`config.mk`:
```
export PLATFORM = asap7
export DESIGN_NAME = add_word_seq
export DESIGN_NICKNAME = d
export VERILOG_FILES = /design/src/rtl/add_word_seq.sv
export SDC_FILE = /design/constraint.sdc
export NUM_CORES = 1
export LEC_CHECK = 0
export ABC_AREA = 1
export CORE_MARGIN = 1.2
export CORE_UTILIZATION = 25
export CORNER = WC
export CTS_CLUSTER_SIZE = 24
export DETAILED_ROUTE_END_ITERATION = 10
export DONT_BUFFER_PORTS = 1
export PLACE_DENSITY = 0.47
export SETUP_SLACK_MARGIN = 20.0
export SLEW_MARGIN = 20
export SYNTH_ARGS = -nofsm -noshare
export SYNTH_HDL_FRONTEND = slang
export SYNTH_SLANG_ARGS = --single-unit
```
`constraint.sdc`:
```
# times in ps, capacitances in fF
create_clock -name clk -period 510 [get_ports clk]
set_input_delay 25.5 -clock clk [delete_from_list [all_inputs] [get_ports clk]]
set_output_delay 25.5 -clock clk [all_outputs]
set_load 1 [all_outputs]
```
`src/rtl/add_word_seq.sv`:
```
// Purpose: word-serial multi-word adder; chains carries through one shared adder_n.
// Latency: 1 cycle from input accept to out_* (single registered output stage).
// Backpressure: in_ready = !out_valid || out_ready; out_* hold while stalled.
//
// Optional feature: define ADD_WORD_SEQ_SUB_EN to add in_sub (A-B mode, B inverted,
// initial carry forced to 1, out_cout=1 means no borrow).
//
// Ports:
//   clk, rst_n                 clock, async active-low reset
//   in_valid/in_ready          operand word handshake
//   in_a, in_b                 operand words (LSW first)
//   in_first, in_last, in_cin  framing and initial carry (cin sampled on first word)
//   in_sub                     subtract mode (only with ADD_WORD_SEQ_SUB_EN)
//   out_valid/out_ready        result word handshake
//   out_sum                    result word
//   out_last, out_cout         MSW marker and final carry (0 unless out_last)
//   out_trunc                  operation cut short at MAX_WORDS (only with out_last)
//   busy                       operation in progress

module adder_n #(
  parameter int N = 32
) (
  input  logic [N-1:0] a_i,
  input  logic [N-1:0] b_i,
  input  logic         c_in_i,
  output logic [N-1:0] s_o,
  output logic         c_out_o
);
  assign {c_out_o, s_o} = {1'b0, a_i} + {1'b0, b_i} + {{N{1'b0}}, c_in_i};
endmodule

module add_word_seq #(
  parameter int N         = 32,
  parameter int MAX_WORDS = 8
) (
  input  logic         clk,
  input  logic         rst_n,
  input  logic         in_valid,
  output logic         in_ready,
  input  logic [N-1:0] in_a,
  input  logic [N-1:0] in_b,
  input  logic         in_first,
  input  logic         in_last,
  input  logic         in_cin,
`ifdef ADD_WORD_SEQ_SUB_EN
  input  logic         in_sub,
`endif
  output logic         out_valid,
  input  logic         out_ready,
  output logic [N-1:0] out_sum,
  output logic         out_last,
  output logic         out_cout,
  output logic         out_trunc,
  output logic         busy
);

  localparam int            CW      = $clog2(MAX_WORDS + 1);
  localparam logic [CW-1:0] MAX_CNT = CW'(MAX_WORDS);

  typedef enum logic {IDLE = 1'b0, RUN = 1'b1} state_e;

  state_e        state_q, state_d;
  logic          carry_q, carry_d;
  logic [CW-1:0] cnt_q, cnt_d;
  logic          out_valid_q, out_valid_d;
  logic [N-1:0]  out_sum_q, out_sum_d;
  logic          out_last_q, out_last_d;
  logic          out_cout_q, out_cout_d;
  logic          out_trunc_q, out_trunc_d;
`ifdef ADD_WORD_SEQ_SUB_EN
  logic          sub_q, sub_d;
`endif

  logic          accept;
  logic          drop;
  logic          sub_eff;
  logic [N-1:0]  add_b;
  logic          add_cin;
  logic [N-1:0]  add_sum;
  logic          add_cout;
  logic [CW-1:0] cnt_next;
  logic          end_word;

  assign in_ready = !out_valid_q || out_ready;
  assign accept   = in_valid && in_ready;
  // Without a first word there is no operation to attach an IDLE word to.
  assign drop     = (state_q == IDLE) && !in_first;

`ifdef ADD_WORD_SEQ_SUB_EN
  assign sub_eff = in_first ? in_sub : sub_q;
`else
  assign sub_eff = 1'b0;
`endif

  // A first word always (re)starts an operation, so it takes the fresh
  // carry-in even in RUN; this is how a framing restart drops the stale carry.
  assign add_b    = sub_eff ? ~in_b : in_b;
  assign add_cin  = in_first ? (sub_eff | in_cin) : carry_q;
  assign cnt_next = in_first ? CW'(1) : cnt_q + CW'(1);
  assign end_word = in_last || (cnt_next == MAX_CNT);

  adder_n #(.N(N)) u_adder (
    .a_i    (in_a),
    .b_i    (add_b),
    .c_in_i (add_cin),
    .s_o    (add_sum),
    .c_out_o(add_cout)
  );

  always_comb begin
    state_d     = state_q;
    carry_d     = carry_q;
    cnt_d       = cnt_q;
    out_valid_d = out_valid_q;
    out_sum_d   = out_sum_q;
    out_last_d  = out_last_q;
    out_cout_d  = out_cout_q;
    out_trunc_d = out_trunc_q;
`ifdef ADD_WORD_SEQ_SUB_EN
    sub_d       = sub_q;
`endif
    if (out_ready) begin
      out_valid_d = 1'b0;
    end
    if (accept) begin
      carry_d = add_cout;
      if (!drop) begin
        out_valid_d = 1'b1;
        out_sum_d   = add_sum;
        out_last_d  = end_word;
        out_cout_d  = end_word & add_cout;
        out_trunc_d = end_word & !in_last;
`ifdef ADD_WORD_SEQ_SUB_EN
        sub_d       = sub_eff;
`endif
        if (end_word) begin
          state_d = IDLE;
          cnt_d   = '0;
        end else begin
          state_d = RUN;
          cnt_d   = cnt_next;
        end
      end
    end
  end

  always_ff @(posedge clk or negedge rst_n) begin
    if (!rst_n) begin
      state_q     <= IDLE;
      carry_q     <= 1'b0;
      cnt_q       <= '0;
      out_valid_q <= 1'b0;
      out_sum_q   <= '0;
      out_last_q  <= 1'b0;
      out_cout_q  <= 1'b0;
      out_trunc_q <= 1'b0;
`ifdef ADD_WORD_SEQ_SUB_EN
      sub_q       <= 1'b0;
`endif
    end else begin
      state_q     <= state_d;
      carry_q     <= carry_d;
      cnt_q       <= cnt_d;
      out_valid_q <= out_valid_d;
      out_sum_q   <= out_sum_d;
      out_last_q  <= out_last_d;
      out_cout_q  <= out_cout_d;
      out_trunc_q <= out_trunc_d;
`ifdef ADD_WORD_SEQ_SUB_EN
      sub_q       <= sub_d;
`endif
    end
  end

  assign out_valid = out_valid_q;
  assign out_sum   = out_sum_q;
  assign out_last  = out_last_q;
  assign out_cout  = out_cout_q;
  assign out_trunc = out_trunc_q;
  assign busy      = (state_q == RUN);

endmodule

```
# After elaboration in Yosys (flattened, before gate mapping)
# Cells that the tools add are included.
[word_totals]
regBits = 42
out_inout_bits = 38
wordCells = 31
[op_classes]
add_sub_neg = 3
eq_ne = 1
n_mux = 7
bitwise = 4
reduce_logical = 8
[ops]
columns = ["operator", "n"]
rows = [
  ["$add 32x32->33", 1],
  ["$add 33x1->33", 1],
  ["$mux 4", 2],
  ["$mux 1", 5],
  ["$add 4x1->4 const B", 1],
  ["$eq 4x4->1 const B", 1],
  ["$logic_not 1->1", 3],
  ["$and 1x1->1", 2],
  ["$logic_and 1x1->1", 2],
  ["$logic_or 1x1->1", 2],
  ["$not 1->1", 2],
  ["$reduce_and 2->1", 1],
]

# Logic depth before layout (Yosys ltp)
# Gate-level depths: netlist of the first run.
[logic_depth]
depth_word = 5
mapped_depth = 14
ltp_nobuf = 14

# Hierarchy
# A second synthesis of the first run with hierarchy kept.
[hier_totals]
cells_unflattened = 619
hier_area_um2 = 73.950
[modules_own_cells]
columns = ["module", "n_inst", "cells_each", "area_each_um2", "seq_area_each_um2"]
rows = [
  ["adder_n", 1, 427, 45.198, 0.000],
  ["add_word_seq", 1, 192, 28.752, 15.921],
]

# Worst setup path after synthesis of the first run
# No wires, ideal clock.
[synth_timing]
path_kind = "flip-flop to flip-flop"
from = "register carry_q"
to = "register out_sum_q[16], in the netlist out_sum[16]"
setup_time_ps = 34.0
t_arrival_ps = 556.9
required_ps = 476.0
slack_ps = -81.0
stages_incl_launch_ff = 15
synth_period_minus_slack_ps = 591.0
cell_sequence = "DFFASRHQNx1 > NOR2x1 > AO21x1 > FAx1 > INVx2 > FAx1 > INVx1 > NAND2x1 > OAI21x1 > NAND2x2 > NAND2x2 > NAND2x1 > NAND2x1 > XOR2x2 > AO21x2"
[synth_between]
elab_chain_cells = 2
[synth_lines]
columns = ["element", "line", "text"]
rows = [
  ["start: declaration", "63", "logic carry_q, carry_d;"],
  ["start signal: assignment", "162", "carry_q <= carry_d;"],
  ["$mux 1", "98", "assign add_cin = in_first ? (sub_eff | in_cin) : carry_q;"],
  ["$add 33x1->33", "29", "assign {c_out_o, s_o} = {1'b0, a_i} + {1'b0, b_i} + {{N{1'b0}}, c_in_i};"],
  ["end signal: assignment", "165", "out_sum_q <= out_sum_d;"],
  ["end: declaration", "66", "logic [N-1:0] out_sum_q, out_sum_d;"],
]
# Every way passes these cells.
# A chain may end at the register's enable or synchronous reset.

# Worst setup path in the final report of the first run
[layout_timing]
from = "register carry_q"
to = "register out_sum_q[12], in the netlist out_sum[12]"
# The elaborated chain is that of the path after synthesis.

==> metrics.txt, run 1 <==
# TYPE chip_impl_metric gauge
chip_impl_info{name="most_repeated_cell_in_the_gate_level_netlist_after_synthesis",value="INVx1_ASAP7_75t_R"} 1
chip_impl_metric{name="synth.yosys.seq_area_share",unit="%"} 23.4
chip_impl_metric{name="gpl.final_weighted_congestion",unit=""} 0.541
chip_impl_metric{name="synthesis.instances",unit=""} 570
chip_impl_metric{name="hpwl",unit="mm"} 1.42
chip_impl_metric{name="fin_util",unit="%"} 29.2
chip_impl_metric{name="io_pins",unit=""} 109
chip_impl_metric{name="wire_length_of_the_first_global_routing_pass",unit="mm"} 2.49
chip_impl_info{name="worst_path_max_delay_cell",value="DFFASRHQNx1_ASAP7_75t_R"} 1
chip_impl_metric{name="finalWorstSetupSlack",unit="ps"} -51.2
chip_impl_metric{name="maxClockFrequency",unit="MHz"} 1780
chip_impl_metric{name="final_hold_viols",unit=""} 1
chip_impl_info{name="rsz0062_at_grt",value="true"} 1
chip_impl_metric{name="drt-m2-wl",unit="um"} 655
chip_impl_metric{name="use_m2",unit="%"} 12.4
chip_impl_metric{name="clock_tree.htree_level_count",unit=""} 2
chip_impl_metric{name="drv_slew",unit=""} 0
chip_impl_metric{name="cap_viol_max_count",unit=""} 0
chip_impl_metric{name="placement.io_buffers",unit=""} 0
chip_impl_metric{name="die_area",unit="um^2"} 357
chip_impl_metric{name="use_m4",unit="%"} 2.23
chip_impl_metric{name="wl_m3",unit="um"} 706
chip_impl_metric{name="timing.critical_path.fanout_max",unit=""} 3
chip_impl_metric{name="min_delay_path_depth",unit=""} 4
chip_impl_metric{name="synthXorXnorAreaFrac",unit="%"} 12.8
chip_impl_metric{name="die-width",unit="um"} 18.9
chip_impl_metric{name="via_count",unit=""} 4739
chip_impl_info{name="failed_checks",value="negative hold slack, negative setup slack"} 1
chip_impl_metric{name="drt.antenna.violating_nets",unit=""} 0
chip_impl_metric{name="cellLeakagePower",unit="nW"} 712
chip_impl_metric{name="cts.sink_count",unit=""} 42
chip_impl_info{name="status",value="complete, but fails checks"} 1
chip_impl_info{name="timing.critical_path.max_delay_family",value="simple AND/OR/NAND/NOR gates"} 1
chip_impl_info{name="hp-class",value="input pin to register"} 1
chip_impl_info{name="synth_top_area_cell",value="DFFASRHQNx1_ASAP7_75t_R"} 1
chip_impl_metric{name="timing.max_slew.rel_slack",unit="%"} 59.7
chip_impl_info{name="critPathCaptureType",value="register"} 1
chip_impl_metric{name="fp.dieH",unit="um"} 18.9
chip_impl_info{name="worst_hold_path.endpoint",value="out_sum[26]$_DFFE_PN0P_"} 1
chip_impl_metric{name="synth-seq-cells",unit=""} 42
chip_impl_metric{name="insertedDiodeCount",unit=""} 0
chip_impl_info{name="worstSetupPathType",value="register to register"} 1
chip_impl_metric{name="drt_iter0_drc",unit=""} 46
chip_impl_metric{name="layout-area-overhead-vs-synth",unit="%"} 14.1
chip_impl_metric{name="worst_setup_hold_path_clk_slew",unit="ps"} 40
chip_impl_metric{name="setup_viol",unit=""} 29
chip_impl_metric{name="worst-r2r-setup-slack",unit="ps"} -51
chip_impl_metric{name="cp_slowest_stage_delay",unit="ps"} 95
chip_impl_metric{name="hold_slack",unit="ps"} -1.85
chip_impl_info{name="synth_top_flop_cell",value="DFFASRHQNx1_ASAP7_75t_R"} 1
chip_impl_metric{name="worst_ep_required_time",unit="ps"} 591
chip_impl_metric{name="layout_cell_share_with_drive_strength_beyond_1",unit="%"} 30.7
chip_impl_metric{name="yosys.area_share.adder",unit="%"} 0.985
chip_impl_metric{name="clockBufferDepth",unit=""} 2
chip_impl_metric{name="final_critical_period",unit="ps"} 561
chip_impl_metric{name="routed_wire_length_per_instance",unit="um"} 2.07
chip_impl_metric{name="cts-buffers-inserted",unit=""} 5
chip_impl_metric{name="grt_total_ovfl",unit=""} 0
chip_impl_metric{name="highest_ir_drop_seen_on_vdd",unit="mV"} 1.58
chip_impl_metric{name="rr_worst_depth",unit=""} 13
chip_impl_metric{name="clkLatencyLatePin",unit="ps"} 82
chip_impl_metric{name="rows",unit=""} 60
chip_impl_info{name="cts.root.buffer_cell",value="BUFx4_ASAP7_75t_R"} 1
chip_impl_metric{name="vias_in_the_first_global_route",unit=""} 4687
chip_impl_info{name="rr_endpoint",value="out_sum[12]$_DFFE_PN0P_"} 1
chip_impl_metric{name="wirelength",unit="mm"} 1.61
chip_impl_metric{name="share_of_flip_flops_with_an_asynchronous_set_or_reset",unit="%"} 100
chip_impl_info{name="grt_busiest_layer",value="M2"} 1
chip_impl_metric{name="synth_top_area_share",unit="%"} 23.4
chip_impl_metric{name="drt_first_pass_iters",unit=""} 4
chip_impl_metric{name="power-per-cell-area",unit="mW/mm^2"} 4290
chip_impl_metric{name="final.period_utilization",unit="%"} 110
chip_impl_metric{name="stages_on_the_worst_setup_path",unit=""} 13
chip_impl_metric{name="globalRouteTotalUtil",unit="%"} 5.43
chip_impl_info{name="timing.hold.worst.start",value="in_a[26]"} 1
chip_impl_metric{name="grtUsagem3",unit="%"} 10.1
chip_impl_metric{name="core-area",unit="um^2"} 266
chip_impl_metric{name="post-route-drc-count",unit=""} 0
chip_impl_info{name="tritoncts",value="done"} 1
chip_impl_metric{name="synth_compound_area_share",unit="%"} 25.6
chip_impl_metric{name="skew",unit="ps"} 4.65
chip_impl_info{name="worst_reg2reg_path_startpoint",value="carry_q$_DFFE_PN0P_"} 1
chip_impl_info{name="synth_area_leaders",value="DFFASRHQNx1_ASAP7_75t_R (23%), OAI21x1_ASAP7_75t_R (11%), XOR2x2_ASAP7_75t_R (10%), NAND2x1_ASAP7_75t_R (9.0%), AOI21x1_ASAP7_75t_R (6.7%)"} 1
chip_impl_info{name="top_cells_by_instance_count_after_synthesis",value="INVx1_ASAP7_75t_R (80), NAND2x1_ASAP7_75t_R (70), OAI21x1_ASAP7_75t_R (62)"} 1
chip_impl_info{name="synth_comb_area_leader",value="simple AND/OR/NAND/NOR gates"} 1
chip_impl_metric{name="effective_utilization_at_floorplan",unit="%"} 25.6
chip_impl_metric{name="crit_buf_inv",unit=""} 3
chip_impl_metric{name="yosysUniqueCellTypes",unit=""} 35
chip_impl_metric{name="synthSimpleGateAreaFrac",unit="%"} 29.7
chip_impl_metric{name="viasPerCell",unit=""} 6.10
chip_impl_metric{name="grt_start_max_net_pins",unit=""} 43
chip_impl_metric{name="finalNetCount",unit=""} 729
chip_impl_info{name="timing.critical_path.from_type",value="register"} 1
chip_impl_metric{name="yosysWarningCount",unit=""} 1
chip_impl_metric{name="p_total",unit="mW"} 0.334
chip_impl_metric{name="synth.cell_area",unit="um^2"} 68.1
chip_impl_metric{name="synth.avg_cell_area",unit="um^2"} 0.119
chip_impl_info{name="timing.critical_path.cells",value="NOR2x1 > AO21x1 > FAx1 > INVx2 > FAx1 > INVx1 > NAND2x1 > OAI21x1 > NAND3x1 > BUFx2 > AND2x2 > XNOR2x2 > AO21x1"} 1
chip_impl_metric{name="timing_worst_slew_pin_value",unit="ps"} 129
chip_impl_metric{name="worst_path_arrival_time",unit="ps"} 642
chip_impl_metric{name="detailroute.wirelength.m4",unit="um"} 161
==> layer usage <==
metal	share of wire [%]	up-vias
M1	-	1913
M2	41	2533
M3	44	226
M4	10	67
M5	5.3	0
M6	0	0
M7	0	-
==> report_power, final <==
| part | total [mW] | internal [mW] | switching, mW |
|---|---|---|---|
| sequential | 0.105 | 0.0973 | 0.00777 |
| combinational | 0.176 | 0.0764 | 0.0995 |
| clock | 0.0520 | 0.0262 | 0.0257 |
| total | 0.334 | 0.200 | 0.133 |
==> sequential cells by signal (all words and copies together) (netlist names) <==
| signal | count |
|---|---|
| out_valid | 1 |
| out_sum | 32 |
| cnt_q | 4 |
| out_last | 1 |
| out_cout | 1 |
| out_trunc | 1 |
| busy | 1 |
| carry_q | 1 |
==> layout make-up <==
class / instances / area, um^2
flip-flops and latches: 42 / 15.9
well taps: 120 / 3.50
inverters: 87 / 3.94
tie cells: 42 / 1.84
multi-input cells: 428 / 47.5
repair buffers: 50 / 4.05
clock inverters: 1 / 0.0875
fillers: 1302 / 188
clock buffers: 7 / 0.889
==> through the flow <==
stage          hold slack, ps  setup slack, ps  cell area [um^2]  instances  setup TNS [ps]
6_report                -1.85            -51.2              77.7        777            -950
5_1_grt                 0.894            -75.6              77.7        777           -1770
4_1_cts                 0.338            -56.2              76.8        771           -1035
3_3_place_gp            -1.33            -53.9              73.6        735            -773
2_1_floorplan           -2.75            -77.2              69.9        611            -450
3_5_place_dp            -1.46            -60.8              73.6        735            -939
==> placed cells by master (no fill, tap or decap), drive strengths merged <==
cell / synthesis / routed
MAJ: 2 / 2
NAND3: 4 / 4
DFFASRHQN: 42 / 42
NOR2: 60 / 60
OA21: 5 / 5
BUF: 12 / 57
FA: 2 / 2
XNOR2: 7 / 7
AND3: 5 / 5
XOR2: 47 / 47
OAI22: 1 / 1
NOR3: 2 / 2
OR3: 2 / 2
AND2: 43 / 43
AO21: 50 / 50
OAI21: 62 / 62
NAND2: 87 / 87
OR2: 5 / 5
AOI21: 39 / 39
AO22: 2 / 2
AO32: 3 / 3
TIEHI: 1 / 42
INV: 87 / 88
==> cell families after synthesis <==
kind of cell,count (synthesis)
buffers and inverters,99
adders and majority gates,4
AOI/OAI and AO/OA,162
and+or+nand+nor,208
other,1
xor gates and xnor gates,54
DFF,42
==> worst max path at each step <==
stage / end / slack [ps] / from
after floorplan: out_sum[16]$_DFFE_PN0P_ / -77 / carry_q$_DFFE_PN0P_
after global placement: out_sum[28]$_DFFE_PN0P_ / -54 / carry_q$_DFFE_PN0P_
after detailed placement: out_sum[28]$_DFFE_PN0P_ / -61 / carry_q$_DFFE_PN0P_
after CTS: out_sum[24]$_DFFE_PN0P_ / -56 / carry_q$_DFFE_PN0P_
after global routing: out_sum[30]$_DFFE_PN0P_ / -76 / carry_q$_DFFE_PN0P_
final: out_sum[12]$_DFFE_PN0P_ / -51 / carry_q$_DFFE_PN0P_
==> worst min-delay path, cell delays in order <==
cell                 delay, ps
NOR2x1_ASAP7_75t_R          16
NOR2x1_ASAP7_75t_R          29
XNOR2x1_ASAP7_75t_R         25
OAI21x1_ASAP7_75t_R         13
==> what timing repair did <==
action,CTS,global route
pin swaps,8,13
hold buffers,24,1
endpoints found under the hold margin,55,1
setup endpoints to repair,30,30
setup buffers,6,7
No activity file was read; power rests on OpenSTA's default activity.
==> inputs of run 2 (changes only) <==
--- a/config.mk
+++ b/config.mk
@@ -6,14 +6,15 @@
 export NUM_CORES = 1
 export LEC_CHECK = 0
 export ABC_AREA = 1
+export CORE_ASPECT_RATIO = 1.25
 export CORE_MARGIN = 1.2
 export CORE_UTILIZATION = 25
 export CORNER = WC
 export CTS_CLUSTER_SIZE = 24
 export DETAILED_ROUTE_END_ITERATION = 10
 export DONT_BUFFER_PORTS = 1
-export PLACE_DENSITY = 0.47
-export SETUP_SLACK_MARGIN = 20.0
+export PLACE_DENSITY = 0.46
+export SETUP_SLACK_MARGIN = 15.0
 export SLEW_MARGIN = 20
 export SYNTH_ARGS = -nofsm -noshare
 export SYNTH_HDL_FRONTEND = slang
==> constraint.sdc (replaced) <==
# times in ps, capacitances in fF
create_clock -name clk -period 635 [get_ports clk]
set_input_delay 31.75 -clock clk [delete_from_list [all_inputs] [get_ports clk]]
set_output_delay 31.75 -clock clk [all_outputs]
set_load 1 [all_outputs]
==> run 2 against run 1 <==
  * The run now ends clean
  * Routed wire length down 1.9%
  * Maximum frequency down 5.2%
  * Clock power fell by 19%
  * Die area is 0.14% higher
  * Clock-buffer cell count up 1
  * Via count fell by 0.17%
  * Clock skew rose by 0.31 ps
  * Critical path type unchanged
==> metrics.txt, run 2 (synthesized netlist as in run 1, its figures left out) <==
# TYPE chip_impl_metric gauge
chip_impl_info{name="status",value="complete, no violations"} 1
chip_impl_metric{name="rows",unit=""} 67
chip_impl_metric{name="drt.antenna.violating_nets",unit=""} 0
chip_impl_metric{name="finalNetCount",unit=""} 707
chip_impl_metric{name="clock_power_share",unit="%"} 15.9
chip_impl_info{name="hp-class",value="input pin to register"} 1
chip_impl_metric{name="hpwl",unit="mm"} 1.38
chip_impl_info{name="worst_path_max_delay_cell",value="DFFASRHQNx1_ASAP7_75t_R"} 1
chip_impl_metric{name="crit_buf_inv",unit=""} 2
chip_impl_metric{name="detailroute.wirelength.m4",unit="um"} 130
chip_impl_metric{name="vias_in_the_first_global_route",unit=""} 4589
chip_impl_metric{name="timing.max_slew.rel_slack",unit="%"} 46.7
chip_impl_metric{name="grt_start_max_net_pins",unit=""} 54
chip_impl_info{name="tritoncts",value="done"} 1
chip_impl_info{name="timing.critical_path.from_type",value="register"} 1
chip_impl_metric{name="wl_m3",unit="um"} 767
chip_impl_metric{name="placement.io_buffers",unit=""} 0
chip_impl_info{name="timing.critical_path.max_delay_family",value="simple AND/OR/NAND/NOR gates"} 1
chip_impl_metric{name="gpl.final_weighted_congestion",unit=""} 0.540
chip_impl_metric{name="wirelength",unit="mm"} 1.58
chip_impl_metric{name="cts-buffers-inserted",unit=""} 5
chip_impl_metric{name="layout_cell_share_with_drive_strength_beyond_1",unit="%"} 27.6
chip_impl_metric{name="final.period_utilization",unit="%"} 93.3
chip_impl_metric{name="timing_worst_slew_pin_value",unit="ps"} 170
chip_impl_metric{name="cts.sink_count",unit=""} 42
chip_impl_metric{name="timing.critical_path.fanout_max",unit=""} 3
chip_impl_metric{name="cellLeakagePower",unit="nW"} 675
chip_impl_metric{name="final_hold_viols",unit=""} 0
chip_impl_metric{name="fin_util",unit="%"} 28.6
chip_impl_metric{name="grt_total_ovfl",unit=""} 0
chip_impl_info{name="cts.root.buffer_cell",value="BUFx4_ASAP7_75t_R"} 1
chip_impl_info{name="critPathCaptureType",value="register"} 1
chip_impl_metric{name="clkLatencyLatePin",unit="ps"} 83
chip_impl_metric{name="switching_share",unit="%"} 39.7
chip_impl_metric{name="setup_viol",unit=""} 0
chip_impl_metric{name="finalWorstSetupSlack",unit="ps"} 42.8
chip_impl_info{name="mostFrequentLayoutCell",value="INVx1_ASAP7_75t_R"} 1
chip_impl_metric{name="clockBufferDepth",unit=""} 2
chip_impl_metric{name="layout-area-overhead-vs-synth",unit="%"} 11.5
chip_impl_metric{name="drt_iter0_drc",unit=""} 17
chip_impl_metric{name="placement.setup.worst_slack",unit="ps"} 21.8
chip_impl_info{name="worstSetupPathType",value="register to register"} 1
chip_impl_metric{name="effective_utilization_at_floorplan",unit="%"} 25.6
chip_impl_info{name="rsz0062_at_grt",value="false"} 1
chip_impl_metric{name="highest_ir_drop_seen_on_vdd",unit="mV"} 0.833
chip_impl_metric{name="insertedDiodeCount",unit=""} 0
chip_impl_metric{name="cp_slowest_stage_delay",unit="ps"} 95
chip_impl_info{name="most-common-layout-cells",value="INVx1_ASAP7_75t_R (80), NAND2x1_ASAP7_75t_R (70), OAI21x1_ASAP7_75t_R (62)"} 1
chip_impl_metric{name="combinational_fraction_of_design_power",unit="%"} 51.9
chip_impl_metric{name="wire_length_of_the_first_global_routing_pass",unit="mm"} 2.41
chip_impl_metric{name="p_total",unit="mW"} 0.264
chip_impl_metric{name="core-area",unit="um^2"} 266
chip_impl_metric{name="skew",unit="ps"} 4.96
chip_impl_metric{name="globalRouteTotalUtil",unit="%"} 5.36
chip_impl_info{name="worst_reg2reg_path_startpoint",value="carry_q$_DFFE_PN0P_"} 1
chip_impl_metric{name="worst_setup_hold_path_clk_slew",unit="ps"} 38
chip_impl_metric{name="drt_first_pass_iters",unit=""} 2
chip_impl_metric{name="drv_slew",unit=""} 0
chip_impl_metric{name="largest_register_ff_count",unit=""} 32
chip_impl_metric{name="worst_path_arrival_time",unit="ps"} 642
chip_impl_metric{name="die-width",unit="um"} 17.2
chip_impl_metric{name="final_critical_period",unit="ps"} 592
chip_impl_metric{name="p_sw",unit="mW"} 0.105
chip_impl_metric{name="clock_tree.htree_level_count",unit=""} 2
chip_impl_metric{name="drt-m2-wl",unit="um"} 575
chip_impl_metric{name="fp.dieH",unit="um"} 20.8
chip_impl_info{name="timing.hold.worst.start",value="in_b[26]"} 1
chip_impl_metric{name="viasPerCell",unit=""} 6.15
chip_impl_metric{name="post-route-drc-count",unit=""} 0
chip_impl_metric{name="via_count",unit=""} 4731
chip_impl_metric{name="power-per-cell-area",unit="mW/mm^2"} 3470
chip_impl_metric{name="worst_ep_required_time",unit="ps"} 685
chip_impl_metric{name="cap_viol_max_count",unit=""} 0
chip_impl_metric{name="routed_wire_length_per_instance",unit="um"} 2.05
chip_impl_metric{name="internal_power",unit="mW"} 0.158
chip_impl_metric{name="totalNegativeSetupSlack",unit="ps"} 0
chip_impl_metric{name="io_pins",unit=""} 109
chip_impl_metric{name="share_seq_of_total_power",unit="%"} 32.1
chip_impl_metric{name="maxClockFrequency",unit="MHz"} 1690
chip_impl_info{name="timing.critical_path.cells",value="NOR2x1 > AO21x1 > FAx1 > INVx2 > FAx1 > INVx1 > NAND2x1 > OAI21x1 > NAND2x2 > NAND2x2 > NAND2x1 > AO21x1 > XOR2x2 > OAI21x1"} 1
chip_impl_metric{name="die_area",unit="um^2"} 358
chip_impl_info{name="startpoint",value="carry_q$_DFFE_PN0P_"} 1
run 2: repair_timing:
item | 4_1_cts | 5_1_grt
setup endpoints to repair | 1 | 2
hold endpoints to repair | 56 | 1
hold buffers | 23 | 1
pin swaps | 0 | 1
setup buffers | 1 | 1
run 2: power groups by stage:
stage | sequential (mW) | clock [mW] | combinational, mW
2_1_floorplan | 0.0856 | 0 | 0.119
3_3_place_gp | 0.0862 | 0 | 0.133
3_5_place_dp | 0.0864 | 0 | 0.134
4_1_cts | 0.0848 | 0.0433 | 0.139
5_1_grt | 0.0855 | 0.0451 | 0.146
6_report | 0.0846 | 0.0420 | 0.137
run 2: worst paths after layout:
path	endpoint	slack, ps	cells after the start
setup / recovery	out_sum[24]$_DFFE_PN0P_	43	14
hold / removal	out_sum[26]$_DFFE_PN0P_	6	4
setup reg to reg	out_sum[24]$_DFFE_PN0P_	43	14
hold reg to reg	out_sum[20]$_DFFE_PN0P_	82	1
max in group asynchronous	out_sum[21]$_DFFE_PN0P_	577	4
min in group asynchronous	out_sum[10]$_DFFE_PN0P_	10	4
run 2: per-stage QoR:
stage	area [um^2]	instances	hold slack, ps
after floorplan	69.9	611	3.50
after global routing	75.9	769	4.13
after detailed placement	72.9	735	4.71
after CTS	75.8	767	0.115
final	75.9	769	5.76
after global placement	72.9	735	5.02
run 2: final cells by class:
class	instances	area (um^2)
well taps	134	3.91
multi-input cells	428	47.1
clock buffers	8	0.962
tie cells	42	1.84
repair buffers	28	2.23
fillers	1294	190
flip-flops and latches	42	15.9
inverters	87	3.94
run 2: routing by layer:
layer  vias up  part of all wire, %  track usage [%]
M7           -                    0                0
M2        2583                   36             10.8
M3         208                   49             11.1
M1        1871                    -                -
M6           0                    0                0
M4          69                  8.2             1.83
M5           0                  6.6             2.39
run 2: worst register-to-register path, stage delays in order, from the launching register on:
cell and delay, ps:
DFFASRHQNx1_ASAP7_75t_R 95, NOR2x1_ASAP7_75t_R 23, AO21x1_ASAP7_75t_R 41, FAx1_ASAP7_75t_R 49
INVx2_ASAP7_75t_R 32, FAx1_ASAP7_75t_R 46, INVx1_ASAP7_75t_R 31, NAND2x1_ASAP7_75t_R 31
OAI21x1_ASAP7_75t_R 36, NAND2x2_ASAP7_75t_R 29, NAND2x2_ASAP7_75t_R 18, NAND2x1_ASAP7_75t_R 31
AO21x1_ASAP7_75t_R 36, XOR2x2_ASAP7_75t_R 42, OAI21x1_ASAP7_75t_R 18
==> inputs of run 3 (changes only) <==
--- a/config.mk
+++ b/config.mk
@@ -8,12 +8,12 @@
 export ABC_AREA = 1
 export CORE_ASPECT_RATIO = 1.25
 export CORE_MARGIN = 1.2
-export CORE_UTILIZATION = 25
+export CORE_UTILIZATION = 50
 export CORNER = WC
 export CTS_CLUSTER_SIZE = 24
 export DETAILED_ROUTE_END_ITERATION = 10
 export DONT_BUFFER_PORTS = 1
-export PLACE_DENSITY = 0.46
+export PLACE_DENSITY = 0.68
 export SETUP_SLACK_MARGIN = 15.0
 export SLEW_MARGIN = 20
 export SYNTH_ARGS = -nofsm -noshare
==> run 3 against run 2 <==
  * Design area is 1.1% lower
  * Hold slack worse by 2.8 ps
  * Clock power down 6.0%
  * Largest power group unchanged
  * First-iteration DRC count increased to 3.5 times the previous value
  * Via count shrank 2.2%
  * Critical path depth did not move
  * Total power down 0.93%
  * Clock skew grew 1.4 ps
  * Sequential share of layout area grew 0.23 points
  * Cell count is 5.1% lower
  * Flip-flop and latch count did not move
  * Sequential power hardly changed
==> metrics.txt, run 3 (synthesized netlist as in run 1, its figures left out) <==
# TYPE chip_impl_metric gauge
chip_impl_metric{name="die-width",unit="um"} 12.8
chip_impl_metric{name="final_hold_viols",unit=""} 0
chip_impl_metric{name="timing.max_slew.rel_slack",unit="%"} 51.5
chip_impl_metric{name="placement.setup.worst_slack",unit="ps"} 34.2
chip_impl_metric{name="timing_worst_slew_pin_value",unit="ps"} 155
chip_impl_metric{name="cp_slowest_stage_delay",unit="ps"} 96
chip_impl_info{name="most-common-layout-cells",value="INVx1_ASAP7_75t_R (80), NAND2x1_ASAP7_75t_R (70), OAI21x1_ASAP7_75t_R (62)"} 1
chip_impl_metric{name="p_total",unit="mW"} 0.261
chip_impl_info{name="rsz0062_at_grt",value="false"} 1
chip_impl_info{name="timing.hold.worst.start",value="in_b[18]"} 1
chip_impl_metric{name="core-area",unit="um^2"} 132
chip_impl_info{name="hp-class",value="input pin to register"} 1
chip_impl_metric{name="highest_ir_drop_seen_on_vdd",unit="mV"} 2.02
chip_impl_metric{name="post-route-drc-count",unit=""} 0
chip_impl_metric{name="skew",unit="ps"} 6.40
chip_impl_metric{name="final.period_utilization",unit="%"} 93.5
chip_impl_metric{name="setup_viol",unit=""} 0
chip_impl_metric{name="wire_length_of_the_first_global_routing_pass",unit="mm"} 2.17
chip_impl_metric{name="globalRouteTotalUtil",unit="%"} 8.36
chip_impl_metric{name="worst_path_arrival_time",unit="ps"} 651
chip_impl_metric{name="internal_power",unit="mW"} 0.156
chip_impl_info{name="worst_reg2reg_path_startpoint",value="carry_q$_DFFE_PN0P_"} 1
chip_impl_metric{name="clock_power_share",unit="%"} 15.1
chip_impl_metric{name="cap_viol_max_count",unit=""} 0
chip_impl_metric{name="finalWorstSetupSlack",unit="ps"} 41.0
chip_impl_metric{name="viasPerCell",unit=""} 6.34
chip_impl_metric{name="drt_first_pass_iters",unit=""} 2
chip_impl_metric{name="effective_utilization_at_floorplan",unit="%"} 51.7
chip_impl_metric{name="layout_cell_share_with_drive_strength_beyond_1",unit="%"} 27.7
chip_impl_metric{name="totalNegativeSetupSlack",unit="ps"} 0
chip_impl_metric{name="finalNetCount",unit=""} 708
chip_impl_metric{name="cts.sink_count",unit=""} 42
chip_impl_metric{name="placement.io_buffers",unit=""} 0
chip_impl_info{name="mostFrequentLayoutCell",value="INVx1_ASAP7_75t_R"} 1
chip_impl_metric{name="timing.critical_path.fanout_max",unit=""} 3
chip_impl_metric{name="share_seq_of_total_power",unit="%"} 32.4
chip_impl_metric{name="grt_start_max_net_pins",unit=""} 54
chip_impl_metric{name="final_critical_period",unit="ps"} 594
chip_impl_metric{name="n_fill_cell",unit=""} 739
chip_impl_info{name="critical-path-top-cell-by-count",value="NAND2x1_ASAP7_75t_R"} 1
chip_impl_metric{name="switching_share",unit="%"} 40.0
chip_impl_metric{name="p_sw",unit="mW"} 0.104
chip_impl_metric{name="clockBufferDepth",unit=""} 2
chip_impl_info{name="timing.critical_path.cells",value="NOR2x1 > AO21x1 > FAx1 > INVx2 > FAx1 > INVx1 > NAND2x1 > OAI21x1 > NAND2x2 > NAND2x2 > NAND2x1 > NAND2x1 > XOR2x2 > AO21x2"} 1
chip_impl_metric{name="layout-area-overhead-vs-synth",unit="%"} 10.3
chip_impl_metric{name="io_pins",unit=""} 109
chip_impl_info{name="tritoncts",value="done"} 1
chip_impl_metric{name="hpwl",unit="mm"} 1.17
chip_impl_metric{name="vias_in_the_first_global_route",unit=""} 4671
chip_impl_metric{name="drv_slew",unit=""} 0
chip_impl_metric{name="grt_total_ovfl",unit=""} 0
chip_impl_metric{name="routed_wire_length_per_instance",unit="um"} 1.86
chip_impl_metric{name="worst-r2r-setup-slack",unit="ps"} 41
chip_impl_metric{name="gpl.final_weighted_congestion",unit=""} 0.580
chip_impl_metric{name="power-per-cell-area",unit="mW/mm^2"} 3480
chip_impl_info{name="worst_path_max_delay_cell",value="DFFASRHQNx1_ASAP7_75t_R"} 1
chip_impl_metric{name="combinational_fraction_of_design_power",unit="%"} 52.4
chip_impl_info{name="timing.critical_path.from_type",value="register"} 1
chip_impl_info{name="rr_endpoint",value="out_sum[16]$_DFFE_PN0P_"} 1
chip_impl_metric{name="worst_ep_required_time",unit="ps"} 692
chip_impl_metric{name="wirelength",unit="mm"} 1.36
chip_impl_info{name="critPathCaptureType",value="register"} 1
chip_impl_info{name="status",value="complete, no violations"} 1
chip_impl_info{name="cts.root.buffer_cell",value="BUFx4_ASAP7_75t_R"} 1
chip_impl_metric{name="drt.antenna.violating_nets",unit=""} 0
chip_impl_info{name="worst_hold_path.endpoint",value="out_sum[18]$_DFFE_PN0P_"} 1
chip_impl_metric{name="worst_setup_hold_path_clk_slew",unit="ps"} 40
chip_impl_metric{name="die_area",unit="um^2"} 198
chip_impl_metric{name="clkLatencyLatePin",unit="ps"} 83
chip_impl_metric{name="min_delay_path_depth",unit=""} 3
chip_impl_metric{name="drt_iter0_drc",unit=""} 60
chip_impl_metric{name="via_count",unit=""} 4627
chip_impl_metric{name="rr_worst_depth",unit=""} 14
chip_impl_metric{name="cellLeakagePower",unit="nW"} 683
chip_impl_metric{name="fp.dieH",unit="um"} 15.4
chip_impl_metric{name="clock_tree.htree_level_count",unit=""} 2
chip_impl_metric{name="largest_register_ff_count",unit=""} 32
chip_impl_metric{name="rows",unit=""} 47
chip_impl_metric{name="cts-buffers-inserted",unit=""} 5
chip_impl_metric{name="insertedDiodeCount",unit=""} 0
chip_impl_metric{name="maxClockFrequency",unit="MHz"} 1680
chip_impl_info{name="worstSetupPathType",value="register to register"} 1
run 3: cell count changes in the layout (fill, tap and decap cells not counted), sizes merged:
| cell | delta |
|---|---|
| INV | +1 |
run 3: metrics by stage:
stage / hold WS [ps] / std cells / cell area [um^2] / util, %
floorplan: 3.50 / 611 / 69.9 / -
global placement: 5.36 / 695 / 71.7 / 54.5
detailed placement: 5.25 / 695 / 71.7 / 54.5
CTS: 1.08 / 725 / 74.3 / 56.5
global route: 0.0796 / 730 / 75.1 / 57.1
finish: 2.95 / 730 / 75.1 / 57.1
run 3: worst max path at each step:
stage	startpoint	endpoint	slack, ps
floorplan	carry_q$_DFFE_PN0P_	out_sum[16]$_DFFE_PN0P_	44
global placement	carry_q$_DFFE_PN0P_	out_sum[24]$_DFFE_PN0P_	42
detailed placement	carry_q$_DFFE_PN0P_	out_sum[24]$_DFFE_PN0P_	34
CTS	carry_q$_DFFE_PN0P_	out_sum[24]$_DFFE_PN0P_	28
global route	carry_q$_DFFE_PN0P_	out_sum[16]$_DFFE_PN0P_	14
finish	carry_q$_DFFE_PN0P_	out_sum[16]$_DFFE_PN0P_	41
run 3: area by class of cell:
| type | count | area (um^2) | area share (%) |
|---|---|---|---|
| Timing Repair Buffer | 29 | 2.65 | 3.53 |
| Tie cell | 42 | 1.84 | 2.45 |
| Clock buffer | 7 | 0.787 | 1.05 |
| Clock inverter | 1 | 0.102 | 0.136 |
| Inverter | 87 | 3.94 | 5.24 |
| Multi-Input combinational cell | 428 | 47.1 | 62.7 |
| Sequential cell | 42 | 15.9 | 21.2 |
| Tap cell | 94 | 2.74 | 3.65 |
run 3: routing by layer:
metal	track usage (%)	routed length (um)	vias up
M1	-	-	1872
M2	16.9	458	2448
M5	3.38	85	0
M6	0	0	0
M7	0	0	-
M3	17.6	679	243
M4	2.69	133	64
run 3: repair_timing:
item | CTS | global route
hold buffers | 22 | 2
setup buffers | 0 | 1
setup endpoints to repair | 0 | 2
endpoints found under the hold margin | 55 | 2
run 3: critical path, delay by kind of cell (launching register included):
| family | cells | cell delay (ps) |
|---|---|---|
| AO/OA/AOI/OAI | 3 | 105 |
| XOR/XNOR | 1 | 50 |
| adder cells (fa/ha/maj) | 2 | 94 |
| buffers and inverters | 2 | 70 |
| flip-flops | 1 | 96 |
| AND/OR/NAND/NOR | 6 | 152 |
run 3: power groups by stage:
stage	Sequential (mW)	Combinational [mW]	Clock, mW
finish	0.0847	0.137	0.0395
global route	0.0858	0.145	0.0418
CTS	0.0848	0.137	0.0400
detailed placement	0.0865	0.132	0
global placement	0.0862	0.130	0
floorplan	0.0856	0.119	0
